<file path="src/rtl/ram_arb_pkg.sv">
// Shared definitions for the two-requester RAM arbiter: default widths,
// FSM state type and a small owner-to-one-hot helper.
package ram_arb_pkg;

    localparam int IDX_W_DEF  = 52;
    localparam int DATA_W_DEF = 128;
    localparam int MASK_W_DEF = DATA_W_DEF / 8;

    typedef enum logic [1:0] {
        ST_IDLE   = 2'd0,
        ST_ACCESS = 2'd1,
        ST_RESP   = 2'd2
    } state_t;

    function automatic logic [1:0] onehot_of(input logic id);
        return id ? 2'b10 : 2'b01;
    endfunction

endpackage

</file>
<file path="src/rtl/rr_arbiter2.sv">
// Two-way round-robin grant: when both requesters are valid the pointer
// decides, otherwise the only valid requester wins.
module rr_arbiter2 (
    input  logic [1:0] valid,
    input  logic       ptr,
    output logic [1:0] grant
);

    always_comb begin
        grant = 2'b00;
        if (valid == 2'b11) begin
            grant = ptr ? 2'b10 : 2'b01;
        end else begin
            grant = valid;
        end
    end

endmodule

</file>
<file path="src/rtl/ram_arbiter.sv">
// Serialises two requesters onto a single combinational-read RAM model,
// one transaction in flight, round-robin fairness between requesters.
module ram_arbiter
    import ram_arb_pkg::*;
#(
    parameter  int IDX_W  = IDX_W_DEF,
    parameter  int DATA_W = DATA_W_DEF,
    localparam int MASK_W = DATA_W / 8
) (
    input  logic                  clk,
    input  logic                  reset,
    input  logic [1:0]            req_valid,
    output logic [1:0]            req_ready,
    input  logic [1:0]            req_wen,
    input  logic [2*IDX_W-1:0]    req_idx,
    input  logic [2*DATA_W-1:0]   req_wdata,
    input  logic [2*MASK_W-1:0]   req_wmask,
    output logic [1:0]            resp_valid,
    input  logic [1:0]            resp_ready,
    output logic [DATA_W-1:0]     resp_rdata,
    output logic                  ram_en,
    output logic                  ram_wen,
    output logic [IDX_W-1:0]      ram_rIdx,
    output logic [IDX_W-1:0]      ram_wIdx,
    output logic [DATA_W-1:0]     ram_wdata,
    output logic [MASK_W-1:0]     ram_wmask,
    input  logic [DATA_W-1:0]     ram_rdata
);

    state_t              state;
    state_t              state_nx;
    logic                ptr;
    logic                owner;
    logic                lat_wen;
    logic [IDX_W-1:0]    lat_idx;
    logic [DATA_W-1:0]   lat_wdata;
    logic [MASK_W-1:0]   lat_wmask;
    logic [DATA_W-1:0]   resp_data;
    logic [1:0]          grant;
    logic                handshake;
    logic                resp_done;

    rr_arbiter2 u_rr (
        .valid (req_valid),
        .ptr   (ptr),
        .grant (grant)
    );

    // grant is always a subset of req_valid, so any grant bit is a handshake.
    assign handshake  = (state == ST_IDLE) && (grant != 2'b00);
    assign resp_done  = (state == ST_RESP) && resp_ready[owner];
    assign resp_rdata = resp_data;

    always_ff @(posedge clk or posedge reset) begin
        if (reset) begin
            state <= ST_IDLE;
        end else begin
            state <= state_nx;
        end
    end

    always_comb begin
        state_nx   = state;
        req_ready  = 2'b00;
        resp_valid = 2'b00;
        ram_en     = 1'b0;
        ram_wen    = 1'b0;
        ram_rIdx   = '0;
        ram_wIdx   = '0;
        ram_wdata  = '0;
        ram_wmask  = '0;
        case (state)
            ST_IDLE: begin
                req_ready = reset ? 2'b00 : grant;
                if (handshake) begin
                    state_nx = ST_ACCESS;
                end
            end
            ST_ACCESS: begin
                ram_en    = 1'b1;
                ram_wen   = lat_wen;
                ram_rIdx  = lat_idx;
                ram_wIdx  = lat_idx;
                ram_wdata = lat_wdata;
                ram_wmask = lat_wmask;
                state_nx  = ST_RESP;
            end
            ST_RESP: begin
                resp_valid = onehot_of(owner);
                if (resp_ready[owner]) begin
                    state_nx = ST_IDLE;
                end
            end
            default: begin
                state_nx = ST_IDLE;
            end
        endcase
    end

    // Writes are acknowledged with zero data so both kinds share one response path.
    always_ff @(posedge clk or posedge reset) begin
        if (reset) begin
            ptr       <= 1'b0;
            owner     <= 1'b0;
            lat_wen   <= 1'b0;
            lat_idx   <= '0;
            lat_wdata <= '0;
            lat_wmask <= '0;
            resp_data <= '0;
        end else begin
            if (handshake) begin
                owner     <= grant[1];
                lat_wen   <= req_wen[grant[1]];
                lat_idx   <= req_idx[grant[1]*IDX_W +: IDX_W];
                lat_wdata <= req_wdata[grant[1]*DATA_W +: DATA_W];
                lat_wmask <= req_wmask[grant[1]*MASK_W +: MASK_W];
            end
            if (state == ST_ACCESS) begin
                resp_data <= lat_wen ? '0 : ram_rdata;
            end
            if (resp_done) begin
                ptr <= ~owner;
            end
        end
    end

endmodule

</file>
<file path="config.mk">
export PLATFORM = asap7
export DESIGN_NAME = ram_arbiter
export DESIGN_NICKNAME = d
export VERILOG_FILES = /design/src/rtl/ram_arb_pkg.sv /design/src/rtl/rr_arbiter2.sv /design/src/rtl/ram_arbiter.sv
export SDC_FILE = /design/constraint.sdc
export NUM_CORES = 1
export LEC_CHECK = 0
export ABC_AREA = 1
export BUFFER_PORTS_ARGS = -buffer_cell BUFx2_ASAP7_75t_R
export CAP_MARGIN = 25
export CORE_MARGIN = 1.5
export CORE_UTILIZATION = 30
export CORNER = TC
export CTS_BUF_LIST = BUFx4_ASAP7_75t_R
export CTS_CLUSTER_DIAMETER = 15
export CTS_CLUSTER_SIZE = 16
export DETAILED_ROUTE_END_ITERATION = 12
export HOLD_SLACK_MARGIN = 12.0
export REMOVE_ABC_BUFFERS = 1
export SLEW_MARGIN = 0
export SYNTH_ARGS = -nofsm -noshare
export SYNTH_HDL_FRONTEND = slang
export SYNTH_SLANG_ARGS = --single-unit
</file>
<file path="constraint.sdc">
# times in ps, capacitances in fF
create_clock -name clk -period 2650 [get_ports clk]
set_input_delay 795 -clock clk [delete_from_list [all_inputs] [get_ports clk]]
set_output_delay 795 -clock clk [all_outputs]
set_load 3 [all_outputs]
</file>
==> metrics.log <==
[metrics] maximum root-to-sink buffer count: 3
[metrics] leading post-synthesis cells by cell area: DFFASRHQNx1, OAI21x1, AOI21x1, NOR2x1, AND2x2
[metrics] Yosys warning count: 1
[metrics] kind of capture point of the worst setup path: output port
[metrics] number of global-route vias before repair: 21000
[metrics] standard cell area after detailed placement: 368 um^2
[metrics] post-cts resize count: 0
[metrics] leakage power of the design: 247 nW
[metrics] Detailed Place HPWL: 7680 um
[metrics] commonest cells in the synthesized netlist: OAI21x1, INVx1, DFFASRHQNx1, AOI21x1, NOR2x1
[metrics] number of H-tree branching levels: 1
[metrics] cell with the largest stage delay on the worst path: AOI21x1
[metrics] Highest Clock Rate: 564 MHz
[metrics] Synth Flop Type: DFFASRHQNx1
[metrics] setup repair after global routing missed its margin: no
[metrics] class of the tightest hold or removal check: reg2reg
[metrics] required time at the worst-slack endpoint: 1855 ps
[metrics] beginning of the critical path: req_valid[1]
[metrics] share of synthesized area occupied by flip-flops and latches: 42.3%
[metrics] cts bufs inserted: 24
[metrics] Layout Utilization: 38.1%
[metrics] Int Pwr: 0.489 mW
[metrics] hold buffers post-CTS: 0
[metrics] final antenna-violating net count: 0
[metrics] cell area power density: 2580 mW/mm^2
[metrics] outcome: finished, violations left
[metrics] CP top delay family: compound AO/OA/AOI/OAI gates
[metrics] Syn Inst Count: 2151
[metrics] largest area contributor in the netlist: DFFASRHQNx1
[metrics] setup slack of the most critical reg-to-reg path: 1995 ps
[metrics] Core ar.: 972 um^2
[metrics] DRC violations left: 0
[metrics] number of diodes added for antenna fixing: 0
[metrics] final wirelength: 9890 um
[metrics] synth unique cells: 18
[metrics] number of buffer and inverter stages on the critical path: 3
[metrics] Hold Vio Cnt, Final: 0
[metrics] Yosys reg bits: 329
[metrics] syn avg cell area: 0.137 um^2
[metrics] time the final worst path needs with I/O delays and setup: 1772 ps
[metrics] via count: 23500
[metrics] die span in y: 34.3 um
[metrics] detail-routed net length per standard cell: 2.82 um
[metrics] crit path max fanout: 11
[metrics] R2R Path Start: state[0]$_DFFE_PP0P_
[metrics] biggest cell delay along the critical path: 69 ps
[metrics] register area: 125 um^2
[metrics] FILL cells: 5088
[metrics] Global Route Usage Sum: 9.74%
[metrics] first-pass detailed-route iteration total: 4
[metrics] initial core utilization: 30.3%
[metrics] post-layout instance area: 370 um^2
[metrics] source-to-sink clock delay at the later pin of the worst-skew pair: 109 ps
[metrics] share of cells above drive strength 1: 36.4%
[metrics] violation count after the first detailed-route iteration: 422
[metrics] switching power: 0.466 mW
[metrics] violated checks: max-slew violations
[metrics] wire length of the first global-routing pass: 14200 um
[metrics] crit path launch type: primary input
[metrics] M2 WL: 3410 um
[metrics] pin count of the biggest net entering global routing: 114
[metrics] multi-input gate area in the final layout: 135 um^2
[metrics] NumNets Final: 3748
[metrics] WL M3: 3950 um
[metrics] Congestion Overflow GR: 0
[metrics] critical path class: in2out
[metrics] switching power share of the total: 48.8%
[metrics] Worst-Margin Slew: 329 ps
[metrics] die span in x: 34.3 um
[metrics] register clock-pin slew on the reported worst setup and hold paths: 32 ps
[metrics] path length in cells of the critical path: 5
[metrics] share of power burned in registers: 31.3%
[metrics] endpoint of the lowest-slack register-to-register path: lat_wdata[70]$_DFFE_PP0P_
[metrics] Max-cap violations: 0
[metrics] crit path capture: req_ready[1]
[metrics] data arrival time of the worst path: 977 ps
[metrics] Row Count: 115
[metrics] Sinks on Clock Net: 329
[metrics] post-synthesis async set-or-reset flop share: 100%
[metrics] path depth of the worst reg2reg path: 7
[metrics] clock tree skew after final layout: 9.16 ps
[metrics] Post-CTS Repair Setup Buffers: 0
[metrics] cell at the root of the clock tree: BUFx4
[metrics] Area Overhead vs Synth: 25.7%
[metrics] worst voltage drop across the vdd grid: 0.877 mV
[metrics] most numerous cell on the critical path: BUFx2
[metrics] most instantiated library cell after synthesis: OAI21x1
[metrics] Port Buffer Count: 909
[metrics] Routed M4 length: 1810 um
[metrics] total of endpoints with negative setup slack in the final report: 0
[metrics] I/O pin count: 910
[metrics] RD Place Congestion: 0.584
[metrics] CP cell instances: BUFx2, INVx1, AOI21x1, AND3x1, BUFx2
[metrics] combinational cell fraction of total power: 62.0%
[metrics] max-slew violation count: 17
[metrics] post-synth top area share: 42.3%
[metrics] Die Outline Area: 0.00118 mm^2
[metrics] cell area after synthesis: 295 um^2
[metrics] via density per instance: 6.70
[metrics] share of the clock period used by the worst path after layout: 66.9%
[metrics] slew margin rel.: -2.85%
[metrics] Clk network pwr share: 6.8%
[metrics] TritonCTS clock tree: built
==> flip-flops by register name (all words and copies together) (netlist names) <==
name and count:
lat_wdata 128, resp_rdata 128, lat_idx 52, lat_wmask 16
state 2, lat_wen 1, owner 1, ptr 1
==> worst reg2reg max path, stage delays in order (launching register included) <==
cell and delay, ps:
DFFASRHQNx1 80, NAND2x1 44, NOR2x2 93, BUFx3 109, BUFx3 130, BUFx3 120, OAI21x1 44, OAI21x1 17
==> worst min path at each step <==
| stage | startpoint | endpoint | slack (ps) | cells past startpoint |
|---|---|---|---|---|
| 2_1_floorplan | resp_rdata[0]$_DFFE_PP0P_ | resp_rdata[0]$_DFFE_PP0P_ | 56 | 1 |
| 3_3_place_gp | resp_rdata[52]$_DFFE_PP0P_ | resp_rdata[52]$_DFFE_PP0P_ | 57 | 1 |
| 3_5_place_dp | resp_rdata[105]$_DFFE_PP0P_ | resp_rdata[105]$_DFFE_PP0P_ | 58 | 1 |
| 4_1_cts | resp_rdata[105]$_DFFE_PP0P_ | resp_rdata[105]$_DFFE_PP0P_ | 56 | 1 |
| 5_1_grt | resp_rdata[105]$_DFFE_PP0P_ | resp_rdata[105]$_DFFE_PP0P_ | 57 | 1 |
| 6_report | resp_rdata[105]$_DFFE_PP0P_ | resp_rdata[105]$_DFFE_PP0P_ | 56 | 1 |
==> per-stage QoR <==
| stage | cells | total power [mW] | setup WS, ps | hold WS (ps) | TNS (ps) |
|---|---|---|---|---|---|
| 6_report | 3509 | 0.955 | 878 | 55.8 | 0 |
| 5_1_grt | 3509 | 1.00 | 865 | 57.3 | 0 |
| 4_1_cts | 3509 | 0.962 | 872 | 56.5 | 0 |
| 3_5_place_dp | 3482 | 0.900 | 873 | 57.9 | 0 |
| 3_3_place_gp | 3482 | 0.897 | 873 | 57.4 | 0 |
| 2_1_floorplan | 2253 | 0.889 | -108 | 56.1 | -178 |
==> placed cells by master (no fill, tap or decap) <==
master       instances
AND3x1               1
NOR2x2               3
INVx4                1
AOI21x1            258
AND4x1               1
BUFx3               18
AND2x2             197
INVx5                1
OAI21x1            595
INVx1              330
INVx8                1
NAND2x1              8
TIEHIx1            329
BUFx6f              14
NOR2x1             199
DFFASRHQNx1        329
BUFx4               25
BUFx2              909
INVx3                1
INVx2                1
==> layout make-up <==
cell class / instances / area share [%]
multi-input combinational: 1262 / 36.6
sequential: 329 / 33.7
timing repair buffer: 941 / 18.9
inverter: 333 / 3.98
tie: 329 / 3.89
tap: 288 / 2.27
clock buffer: 25 / 0.689
clock inverter: 2 / 0.0472
==> cells by family after synthesis <==
logic type,synth area share [%]
AO/OA/AOI/OAI,33.8
buffers and inverters,11.7
AND/OR/NAND/NOR,12.2
flip-flops,42.3
other,0.0148
==> power by group through the flow <==
stage	Clock, mW	Combinational [mW]	Sequential (mW)
global route	0.0707	0.626	0.303
global placement	0	0.593	0.304
finish	0.0647	0.592	0.299
detailed placement	0	0.596	0.305
floorplan	0	0.573	0.316
CTS	0.0665	0.596	0.299
==> per-layer routing <==
layer	global-route usage (%)	share of wire (%)
M2	21.3	34
M3	16.2	40
M4	7.30	18
M5	3.92	7.2
M6	0	0
M7	0	0
Note: power is estimated with default switching activity, not from simulation.
